--- src/rtl/x2821_pkg.sv ---
// Shared constants and types for the x2821 print path: EBCDIC code points,
// printer BCD bit weights, and the lookup result payload.
package x2821_pkg;

  localparam int unsigned EBCDIC_W = 8;
  localparam int unsigned BCD_W    = 6;

  // Printer BCD bit weights (B A 8 4 2 1).
  localparam logic [BCD_W-1:0] BCD_B     = 6'o40;
  localparam logic [BCD_W-1:0] BCD_A     = 6'o20;
  localparam logic [BCD_W-1:0] BCD_BLANK = 6'o00;
  localparam logic [BCD_W-1:0] BCD_ZERO  = 6'o12;

  localparam logic [EBCDIC_W-1:0] E_SP = 8'h40;
  localparam logic [EBCDIC_W-1:0] E_NL = 8'h15;
  localparam logic [EBCDIC_W-1:0] E_0  = 8'hF0;
  localparam logic [EBCDIC_W-1:0] E_A  = 8'hC1;
  localparam logic [EBCDIC_W-1:0] E_a  = 8'h81;

  typedef struct packed {
    logic [BCD_W-1:0] bcd;
    logic             space;
    logic             unassigned;
  } lut_out_t;

  localparam lut_out_t LUT_UNASSIGNED = '{bcd: BCD_BLANK, space: 1'b0, unassigned: 1'b1};
  localparam lut_out_t LUT_SPACE      = '{bcd: BCD_BLANK, space: 1'b1, unassigned: 1'b0};

  // Wrap a printable BCD code as a lookup result.
  function automatic lut_out_t lut_printable(input logic [BCD_W-1:0] code);
    lut_printable = '{bcd: code, space: 1'b0, unassigned: 1'b0};
  endfunction

endpackage

--- src/rtl/ebcdic_bcd_lut.sv ---
// Combinational EBCDIC -> printer BCD translation: zone/digit decode for the
// alphanumerics, explicit list for punctuation, everything else unassigned.
module ebcdic_bcd_lut
  import x2821_pkg::*;
(
  input  logic [EBCDIC_W-1:0] i_ebcdic,
  output lut_out_t            o_lut
);

  logic [3:0]       zone;
  logic [3:0]       digit;
  logic             digit_1_9;
  logic             digit_2_9;
  logic [BCD_W-1:0] digit_bcd;

  assign zone      = i_ebcdic[7:4];
  assign digit     = i_ebcdic[3:0];
  assign digit_1_9 = (digit >= 4'd1) && (digit <= 4'd9);
  assign digit_2_9 = (digit >= 4'd2) && (digit <= 4'd9);
  assign digit_bcd = BCD_W'(digit);

  always_comb begin
    o_lut = LUT_UNASSIGNED;

    // Upper and lower case share a zone; S..Z start at digit 2.
    unique case (zone)
      4'hC, 4'h8: if (digit_1_9) o_lut = lut_printable(BCD_B | BCD_A | digit_bcd);
      4'hD, 4'h9: if (digit_1_9) o_lut = lut_printable(BCD_B | digit_bcd);
      4'hE, 4'hA: if (digit_2_9) o_lut = lut_printable(BCD_A | digit_bcd);
      4'hF: begin
        if (i_ebcdic == E_0)  o_lut = lut_printable(BCD_ZERO);
        else if (digit_1_9)   o_lut = lut_printable(digit_bcd);
      end
      default: ;
    endcase

    // Punctuation and space; none of these collide with the zone decode.
    case (i_ebcdic)
      E_SP:  o_lut = LUT_SPACE;
      8'h61: o_lut = lut_printable(BCD_A | 6'o01);
      8'h60: o_lut = lut_printable(BCD_B);
      8'h50,
      8'h4E: o_lut = lut_printable(BCD_B | BCD_A);
      8'h4B: o_lut = lut_printable(6'o73);
      8'h4C,
      8'h5D: o_lut = lut_printable(6'o74);
      8'h5B: o_lut = lut_printable(6'o53);
      8'h5C: o_lut = lut_printable(6'o54);
      8'h6B: o_lut = lut_printable(6'o33);
      8'h6C,
      8'h4D: o_lut = lut_printable(6'o34);
      8'h7B,
      8'h7E: o_lut = lut_printable(6'o13);
      8'h7C,
      8'h7D: o_lut = lut_printable(6'o14);
      default: ;
    endcase
  end

endmodule

--- src/rtl/ebcdic_to_bcd_pipe.sv ---
// EBCDIC to printer BCD translator with a fixed DELAY-stage register pipeline
// between the channel buffer and the print-line compare logic.
module ebcdic_to_bcd_pipe
  import x2821_pkg::*;
#(
  parameter int unsigned DELAY = 3
) (
  input  logic                i_clk,
  input  logic                i_reset,
  input  logic [EBCDIC_W-1:0] i_ebcdic,
  output logic [BCD_W-1:0]    o_bcd,
  output logic                o_space,
  output logic                o_unassigned
);

  lut_out_t lut_c;
  lut_out_t pipe_d [DELAY];
  lut_out_t pipe_q [DELAY];

  ebcdic_bcd_lut u_lut (
    .i_ebcdic (i_ebcdic),
    .o_lut    (lut_c)
  );

  always_comb begin
    pipe_d[0] = lut_c;
    for (int unsigned i = 1; i < DELAY; i++) begin
      pipe_d[i] = pipe_q[i-1];
    end
  end

  // Reset clears every stage so in-flight characters are discarded.
  always_ff @(posedge i_clk or posedge i_reset) begin
    if (i_reset) begin
      for (int unsigned i = 0; i < DELAY; i++) begin
        pipe_q[i] <= '0;
      end
    end else begin
      for (int unsigned i = 0; i < DELAY; i++) begin
        pipe_q[i] <= pipe_d[i];
      end
    end
  end

  assign o_bcd        = pipe_q[DELAY-1].bcd;
  assign o_space      = pipe_q[DELAY-1].space;
  assign o_unassigned = pipe_q[DELAY-1].unassigned;

endmodule

--- config.mk ---
export PLATFORM = asap7
export DESIGN_NAME = ebcdic_to_bcd_pipe
export DESIGN_NICKNAME = d
export VERILOG_FILES = /design/src/rtl/x2821_pkg.sv /design/src/rtl/ebcdic_bcd_lut.sv /design/src/rtl/ebcdic_to_bcd_pipe.sv
export SDC_FILE = /design/constraint.sdc
export NUM_CORES = 1
export LEC_CHECK = 0
export BUFFER_PORTS_ARGS = -buffer_cell BUFx2_ASAP7_75t_R
export CELL_PAD_IN_SITES_DETAIL_PLACEMENT = 1
export CELL_PAD_IN_SITES_GLOBAL_PLACEMENT = 1
export CORE_ASPECT_RATIO = 2
export CORE_MARGIN = 1
export CORE_UTILIZATION = 42
export CORNER = TC
export CTS_BUF_LIST = BUFx8_ASAP7_75t_R
export CTS_CLUSTER_DIAMETER = 20
export DETAILED_ROUTE_END_ITERATION = 7
export PLACE_DENSITY = 0.89
export SETUP_SLACK_MARGIN = 50.0
export SYNTH_ARGS = -nofsm -noshare
export SYNTH_HDL_FRONTEND = slang
export SYNTH_SLANG_ARGS = --single-unit
--- constraint.sdc ---
# times in ps, capacitances in fF
create_clock -name i_clk -period 220 [get_ports i_clk]
set_input_delay 44 -clock i_clk [delete_from_list [all_inputs] [get_ports i_clk]]
set_output_delay 44 -clock i_clk [all_outputs]
set_load 0.5 [all_outputs]
--- asap7_excerpts/config.mk ---
# Some lines of asap7/config.mk
# A value set with ?= is a default, which the design's own settings replace.
export DONT_USE_CELLS          = *x1p*_ASAP7* *xp*_ASAP7*
export DONT_USE_CELLS          += SDF* ICG*
export MIN_ROUTING_LAYER       ?= M2
export MIN_CLK_ROUTING_LAYER   ?= M4
export MAX_ROUTING_LAYER       ?= M7
--- asap7_excerpts/tech.lef ---
# Some lines of asap7/lef/asap7_tech_1x_201209.lef
LAYER M2
  TYPE ROUTING ;
  DIRECTION HORIZONTAL ;
  WIDTH 0.018 ;
  PITCH 0.045 0.036 ;
END M2
LAYER M3
  TYPE ROUTING ;
  DIRECTION VERTICAL ;
  PITCH 0.036 ;
  WIDTH 0.018 ;
END M3
LAYER M4
  TYPE ROUTING ;
  DIRECTION HORIZONTAL ;
  PITCH 0.048 ;
  WIDTH 0.024 ;
END M4
LAYER M5
  TYPE ROUTING ;
  DIRECTION VERTICAL ;
  PITCH 0.048 ;
  WIDTH 0.024 ;
END M5
LAYER M6
  TYPE ROUTING ;
  DIRECTION HORIZONTAL ;
  PITCH 0.064 ;
  WIDTH 0.032 ;
END M6
LAYER M7
  TYPE ROUTING ;
  DIRECTION VERTICAL ;
  PITCH 0.064 ;
  WIDTH 0.032 ;
  TYPE ROUTING ;
  DIRECTION VERTICAL ;
END M7
# Some lines of asap7/lef/asap7sc7p5t_28_R_1x_220121a.lef
SITE asap7sc7p5t
  CLASS CORE ;
  SIZE 0.054 BY 0.270 ;
END asap7sc7p5t
--- asap7_excerpts/setRC.tcl ---
# Some lines of asap7/setRC.tcl
# kohm/um and fF/um, for estimates until the routed wires are extracted.
set_layer_rc -layer M2 -resistance 4.62311E-02 -capacitance 1.84542E-01
set_layer_rc -layer M3 -resistance 3.63251E-02 -capacitance 1.53955E-01
set_layer_rc -layer M4 -resistance 2.03083E-02 -capacitance 1.89434E-01
set_layer_rc -layer M5 -resistance 1.93005E-02 -capacitance 1.71593E-01
set_layer_rc -layer M6 -resistance 1.18619E-02 -capacitance 1.76146E-01
set_layer_rc -layer M7 -resistance 1.25311E-02 -capacitance 1.47030E-01
set_wire_rc -signal -resistance 3.23151E-02 -capacitance 1.73323E-01
set_wire_rc -clock -resistance 5.13971E-02 -capacitance 1.44549E-01
--- asap7_excerpts/cells.lib ---
/* Excerpt of the cell library that the flow read, with its values unchanged. It holds, for a
   selection of cell families, the type with the most instances after synthesis. It also covers part
   of the worst setup path after synthesis. Some of that path's arcs have their delay table, with
   only the index points near the path's slews and loads. Where several tables fit an arc's edges,
   the slowest sets its delay; tables that set no delay on this path are left out. Further tables
   are examples, with their first few index points only. Units and nominal conditions, the same in
   each file, are given once. Other cells, attributes and tables are omitted. */
/* asap7/lib/NLDM/asap7sc7p5t_AO_RVT_TT_nldm_211120.lib.gz */
library (asap7sc7p5t_AO_RVT_TT_nldm_211120) {
  delay_model : table_lookup;
  capacitive_load_unit (1,ff);
  leakage_power_unit : "1pW";
  time_unit : "1ps";
  voltage_unit : "1V";
  nom_temperature : 25;
  nom_voltage : 0.7;
  operating_conditions (PVT_0P7V_25C) {
    process : 1;
    temperature : 25;
    voltage : 0.7;
  }
  lu_table_template (delay_template_7x7_x1) {
    variable_1 : input_net_transition;
    variable_2 : total_output_net_capacitance;
  }
  cell (AO21x1_ASAP7_75t_R) {
    area : 0.08748;
    leakage_power () {
      value : 121.333;
    }
    pin (Y) {
      direction : output;
      function : "(A1 * A2) + (B)";
      timing () {
        related_pin : "B";
        timing_sense : positive_unate;
        timing_type : combinational;
        when : "(!A1 * A2)";
        cell_fall (delay_template_7x7_x1) {
          index_1 ("10, 20");
          index_2 ("0.72, 1.44");
          values ( \
            "22.0584, 25.1099", \
            "24.6174, 27.6486" \
          );
        }
      }
    }
    pin (A1) {
      direction : input;
      capacitance : 0.556025;
    }
    pin (A2) {
      direction : input;
      capacitance : 0.57002;
    }
    pin (B) {
      direction : input;
      capacitance : 0.570737;
    }
  }
  cell (AO221x2_ASAP7_75t_R) {
    area : 0.16038;
    pin (Y) {
      direction : output;
      function : "(A1 * A2) + (B1 * B2) + (C)";
      timing () {
        related_pin : "B1";
        timing_sense : positive_unate;
        timing_type : combinational;
        when : "(A1 * !A2 * B2 * !C)";
        cell_fall (delay_template_7x7_x1) {
          index_1 ("5, 10, 20");
          index_2 ("1.44, 2.88, 5.76");
          values ( \
            "33.5227, 37.6658, 44.2565", \
            "34.7645, 38.9003, 45.4955", \
            "37.4379, 41.5755, 48.1916" \
          );
        }
      }
    }
    pin (A1) {
      direction : input;
      capacitance : 0.47135;
    }
    pin (A2) {
      direction : input;
      capacitance : 0.437134;
    }
    pin (B1) {
      direction : input;
      capacitance : 0.517559;
    }
    pin (B2) {
      direction : input;
      capacitance : 0.484716;
    }
    pin (C) {
      direction : input;
      capacitance : 0.481283;
    }
  }
}
/* asap7/lib/NLDM/asap7sc7p5t_INVBUF_RVT_TT_nldm_220122.lib.gz */
library (asap7sc7p5t_INVBUF_RVT_TT_nldm_211120) {
  lu_table_template (delay_template_7x7_x1) {
    variable_1 : input_net_transition;
    variable_2 : total_output_net_capacitance;
  }
  power_lut_template (power_template_7x7_x1) {
    variable_1 : input_transition_time;
    variable_2 : total_output_net_capacitance;
  }
  cell (BUFx3_ASAP7_75t_R) {
    area : 0.08748;
    pin (Y) {
      direction : output;
      function : "A";
      timing () {
        related_pin : "A";
        timing_sense : positive_unate;
        timing_type : combinational;
        cell_fall (delay_template_7x7_x1) {
          index_1 ("5, 10, 20");
          index_2 ("5.76, 11.52");
          values ( \
            "22.6254, 29.2754", \
            "24.3236, 30.9962", \
            "27.9728, 34.4761" \
          );
        }
      }
    }
    pin (A) {
      direction : input;
      capacitance : 0.62959;
    }
  }
  cell (INVx1_ASAP7_75t_R) {
    area : 0.04374;
    leakage_power () {
      value : 51.1588;
    }
    pin (Y) {
      direction : output;
      function : "!A";
      internal_power () {
        related_pin : "A";
        rise_power (power_template_7x7_x1) {
          index_1 ("5, 10, 20");
          index_2 ("0.72, 1.44, 2.88");
          values ( \
            "0.121576, 0.124757, 0.126906", \
            "0.116237, 0.119238, 0.120157", \
            "0.114365, 0.116262, 0.120033" \
          );
        }
      }
    }
    pin (A) {
      direction : input;
      capacitance : 0.619928;
    }
  }
}
/* asap7/lib/NLDM/asap7sc7p5t_SEQ_RVT_TT_nldm_220123.lib */
library (asap7sc7p5t_SEQ_RVT_TT_nldm_220123) {
  power_lut_template (passive_power_template_7x1) {
    variable_1 : input_transition_time;
  }
  cell (DFFASRHQNx1_ASAP7_75t_R) {
    area : 0.37908;
    leakage_power () {
      value : 288.555;
    }
    pin (QN) {
      direction : output;
      function : "IQN";
    }
    pin (CLK) {
      direction : input;
      capacitance : 0.462899;
      internal_power () {
        when : "(!D * !RESETN * !SETN * !QN)";
        rise_power (passive_power_template_7x1) {
          index_1 ("5, 10");
          values ( \
            "0.267014, 0.264108" \
          );
        }
      }
    }
    pin (D) {
      direction : input;
      capacitance : 0.561679;
    }
    pin (RESETN) {
      direction : input;
      capacitance : 0.73979;
    }
    pin (SETN) {
      direction : input;
      capacitance : 1.07945;
    }
    ff (IQN,IQNN) {
      clear : "!SETN";
      clocked_on : "CLK";
      next_state : "!D";
      preset : "!RESETN";
    }
  }
}
/* asap7/lib/NLDM/asap7sc7p5t_SIMPLE_RVT_TT_nldm_211120.lib.gz */
library (asap7sc7p5t_SIMPLE_RVT_TT_nldm_211120) {
  lu_table_template (delay_template_7x7_x1) {
    variable_1 : input_net_transition;
    variable_2 : total_output_net_capacitance;
  }
  cell (AND4x2_ASAP7_75t_R) {
    area : 0.11664;
    pin (Y) {
      direction : output;
      function : "(A * B * C * D)";
      timing () {
        related_pin : "D";
        timing_sense : positive_unate;
        timing_type : combinational;
        cell_fall (delay_template_7x7_x1) {
          index_1 ("10, 20, 40");
          index_2 ("1.44, 2.88, 5.76");
          values ( \
            "20.1994, 23.2069, 28.4141", \
            "23.9478, 26.9531, 32.1482", \
            "30.5664, 33.6247, 38.9605" \
          );
        }
      }
    }
    pin (A) {
      direction : input;
      capacitance : 0.594102;
    }
    pin (B) {
      direction : input;
      capacitance : 0.551155;
    }
    pin (C) {
      direction : input;
      capacitance : 0.548683;
    }
    pin (D) {
      direction : input;
      capacitance : 0.565816;
    }
  }
  cell (OR2x2_ASAP7_75t_R) {
    area : 0.08748;
    pin (Y) {
      direction : output;
      function : "(A) + (B)";
      timing () {
        related_pin : "B";
        timing_sense : positive_unate;
        timing_type : combinational;
        cell_fall (delay_template_7x7_x1) {
          index_1 ("5, 10, 20");
          index_2 ("1.44, 2.88");
          values ( \
            "22.7402, 26.1801", \
            "24.0987, 27.5225", \
            "27.3217, 30.7461" \
          );
        }
      }
    }
    pin (A) {
      direction : input;
      capacitance : 0.506717;
    }
    pin (B) {
      direction : input;
      capacitance : 0.520764;
    }
  }
  cell (OR3x1_ASAP7_75t_R) {
    area : 0.08748;
    leakage_power () {
      value : 98.7865;
    }
    pin (Y) {
      direction : output;
      function : "(A) + (B) + (C)";
    }
    pin (A) {
      direction : input;
      capacitance : 0.591509;
    }
    pin (B) {
      direction : input;
      capacitance : 0.553062;
    }
    pin (C) {
      direction : input;
      capacitance : 0.553348;
    }
  }
  cell (OR4x2_ASAP7_75t_R) {
    area : 0.11664;
    pin (Y) {
      direction : output;
      function : "(A) + (B) + (C) + (D)";
      timing () {
        related_pin : "A";
        timing_sense : positive_unate;
        timing_type : combinational;
        cell_fall (delay_template_7x7_x1) {
          index_1 ("5, 10, 20, 40");
          index_2 ("2.88, 5.76");
          values ( \
            "45.3534, 52.7577", \
            "46.1792, 53.568", \
            "48.3726, 55.7825", \
            "53.9506, 61.3299" \
          );
        }
      }
    }
    pin (A) {
      direction : input;
      capacitance : 0.594252;
    }
    pin (B) {
      direction : input;
      capacitance : 0.551577;
    }
    pin (C) {
      direction : input;
      capacitance : 0.548324;
    }
    pin (D) {
      direction : input;
      capacitance : 0.565738;
    }
  }
}
== Cells and area after synthesis, for the excerpt's cell types ==
{| class="wikitable"
|+ Instances and area
! library cell !! number !! total area (um^2)
|-
| INVx1 || 34 || 1.487
|-
| DFFASRHQNx1 || 24 || 9.098
|-
| OR3x1 || 12 || 1.050
|-
| AO21x1 || 8 || 0.700
|-
| OR2x2 || 3 || 0.262
|-
| AND4x2 || 2 || 0.233
|-
| AO221x2 || 1 || 0.160
|-
| OR4x2 || 1 || 0.117
|-
| BUFx3 || 1 || 0.087
|-
| other types (18) || 40 || 4.082
|-
| total || 126 || 17.277
|}

== Worst setup path after synthesis, arc by arc ==
Ideal clock, no wire load.

* Kind: input to register
* Input arrival: 44.0 ps

{| class="wikitable"
|+ Arc by arc
! library cell !! timing arc !! edge in and out !! input transition (ps) !! load (fF) !! arc delay (ps) !! arrival at the output (ps)
|-
| BUFx3 || A->Y || fall->fall || 0.0 || 6.11 || 21.3 || 65.3
|-
| OR4x2 || A->Y || fall->fall || 18.3 || 4.46 || 52.1 || 117.4
|-
| AND4x2 || D->Y || fall->fall || 28.1 || 2.15 || 28.1 || 145.5
|-
| OR2x2 || B->Y || fall->fall || 11.8 || 1.14 || 24.0 || 169.5
|-
| AO21x1 || B->Y || fall->fall || 10.2 || 0.52 || 21.3 || 190.8
|-
| AO221x2 || B1->Y || fall->fall || 8.6 || 0.56 || 31.9 || 222.6
|}

* Arrival time: 222.6 ps
* Data required time: 211.4 ps
* Slack: -11.3 ps

==> reports/metrics.cfg <==
[outcome]
status = finished, final reports clean

[grt]
grt_max_degree = 25
grt_use_total_pct = 7.45
grt_overflow_total = 0
first_global_vias = 1350
grt_pass1_wl_um = 656

[critical_path]
crit_path_end_kind = flip-flop
max_stage_delay_ps = 54
critical_path.top_delay_family = simple AND/OR/NAND/NOR gates
crit_type = in2reg
required_ps = 248
crit_fanout = 8
critPathSlowestCell = OR4x2
crit_buf_inv = 2
path_cells = BUFx12f, OR4x2, BUFx3, OA21x2, OR3x1, NAND2x1
cp-start-kind = input port
worst-endpoint-arrival_ps = 211

[timing]
finalSetupViolCount = 0
slew_headroom_pct = 78.9
worst_pin_slew_ps = 67.7
fin_crit_ps = 184
fmax_ghz = 5.44
finalHoldWorstSlack_ps = 20.8
slew_viol_final = 0
finalCritPeriodShare_pct = 83.5
fin_worst_skew_ps = 1.98
rsz0062_at_grt = yes
hold_viol_final = 0

[die]
core_sq_um = 39.9
rows = 33
die_height_um = 11.1
initial_core_util_pct = 43.3
die-area_sq_um = 72.3
die_x_um = 6.54
ios = 18

[layout]
diodes = 0
n_fill_cell = 291
syn_to_final_growth_pct = 41.4
multi_input_area_sq_um = 6.17
nNetsFinal = 191
final_common_cell = INVx1
fin_cells = 246
final_cell_mix = INVx1 (28), DFFASRHQNx1 (24), TIEHIx1 (24), BUFx3 (21), OR3x1 (12)
seqCellArea_sq_um = 9.10
layout-drive-gt1-share_pct = 34.4

[yosys]
yosysWarningCount = 1
syn_avg_cell_area_sq_um = 0.137
synth.yosys.seq_area_share_pct = 52.7
synth_cells = 126
ys_types = 27
synth_comb_area_leader = simple AND/OR/NAND/NOR gates
synth_compound_area_share_pct = 10.2
synth_fa_ha_area_share_pct = 0
synth-xor-area-share_pct = 0
syn_area_sq_um = 17.3
synth-simple-area-share_pct = 23.6
synth-seq-cells = 24

[routing]
drt-initial-drc-count = 24
wire_per_inst_um = 1.72
vias_per_cell = 5.32
antenna_left = 0
vias = 1308
firstDrtPassIters = 4
totalWireLength_um = 424
post-route-drc-count = 0

[clock_network]
clk_pin_slew_ps = 16
clk_latency_ps = 45
htreeDepth = 1
cts_root_buf = BUFx8
numCtsBuffers = 3
cts_buffer_depth = 2
cts_tree = built
holdBufCountCts = 0
clock-sinks = 24

[place]
portBuffers = 17
dpl.hpwl_um = 312
place.gp.congestion = 0.598
dp.cells = 237

[pwr]
ir_drop_uv = 4870
power_leakage_uw = 0.0178
pwr_density_cell_nw_per_um2 = 10400
total_power_uw = 255

[run]
timing.max_cap.violations = 0

[hold_path]
min_path_type = in2reg

synthesized netlist by cell type, drive strengths merged:
cell type / n / area [sq um]
AO221: 1 / 0.160
NOR3: 1 / 0.160
AND2: 4 / 0.350
NAND3: 1 / 0.160
OR2: 3 / 0.262
OR5: 2 / 0.233
AND4: 3 / 0.335
OA211: 2 / 0.233
OR3: 12 / 1.05
BUF: 7 / 0.744
AND3: 4 / 0.350
AND5: 1 / 0.117
OAI21: 3 / 0.350
NAND2: 3 / 0.262
DFFASRHQN: 24 / 9.10
OR4: 6 / 0.627
OA21: 2 / 0.204
TIEHI: 1 / 0.0437
AO21: 8 / 0.700
INV: 35 / 1.55
NOR2: 2 / 0.175
AOI21: 1 / 0.117
registers in the layout, summed over array words and instances, names as in the netlist:
| name | count |
|---|---|
| pipe_d | 16 |
| o_bcd | 6 |
| o_space | 1 |
| o_unassigned | 1 |
logic make-up (layout without fill, tap and decap cells):
logic type	count (synthesis)	count (layout)
AND/OR/NAND/NOR	42	42
buffers and inverters	42	73
other	1	24
flip-flops	24	24
AO/OA/AOI/OAI	17	17
area by class of cell:
| cell class | count | share of cell area [%] |
|---|---|---|
| Inverter | 35 | 6.98 |
| Timing Repair Buffer | 34 | 15.5 |
| Multi-Input combinational cell | 59 | 25.2 |
| Clock buffer | 4 | 2.86 |
| Tap cell | 66 | 7.88 |
| Tie cell | 24 | 4.30 |
| Sequential cell | 24 | 37.2 |
per-layer routing:
layer,global-route usage [%],routed length (um),part of all wire (%),vias up
M1,-,-,-,484
M2,10.1,102,24,731
M3,19.7,273,64,73
M4,1.82,24,5.7,20
M5,3.37,23,5.4,0
M6,0,0,0,0
M7,0,0,0,-
timing repair:
action	in CTS	in global routing
endpoints found under the setup margin	14	14
pin swaps	9	13
resized for setup	32	8
setup buffers	4	1
stage by stage:
stage	area (sq um)	setup TNS [ps]	utilization (%)	worst slack (ps)
global placement	21.8	-94.3	54.6	-19.4
CTS	24.1	0	60.3	40.6
finish	24.4	0	61.2	36.3
detailed placement	21.8	-120	54.6	-24.4
global route	24.4	0	61.2	37.0
floorplan	18.8	-4.59	-	-4.59
where the power goes:
group	total, uW	leakage [uW]	switching [uW]	internal (uW)
registers	99.4	0.00374	2.59	96.8
logic	55.9	0.0131	28.6	27.3
clock network	99.8	0.000955	38.1	61.7
total	255	0.0178	69.3	186
path summary, 6_finish.rpt:
kind	startpoint	to	slack, ps	cells after the start
setup / recovery	i_ebcdic[2]	pipe_d[15]$_DFF_PP0_	36	6
hold / removal	i_ebcdic[3]	pipe_d[13]$_DFF_PP0_	21	2
setup reg to reg	pipe_d[15]$_DFF_PP0_	pipe_d[7]$_DFF_PP0_	134	1
hold reg to reg	pipe_d[12]$_DFF_PP0_	pipe_d[4]$_DFF_PP0_	47	1
max in group asynchronous	i_reset	o_bcd[3]$_DFF_PP0_	174	3
min in group asynchronous	i_reset	pipe_d[15]$_DFF_PP0_	26	3
No activity file was read; power rests on OpenSTA's default activity.
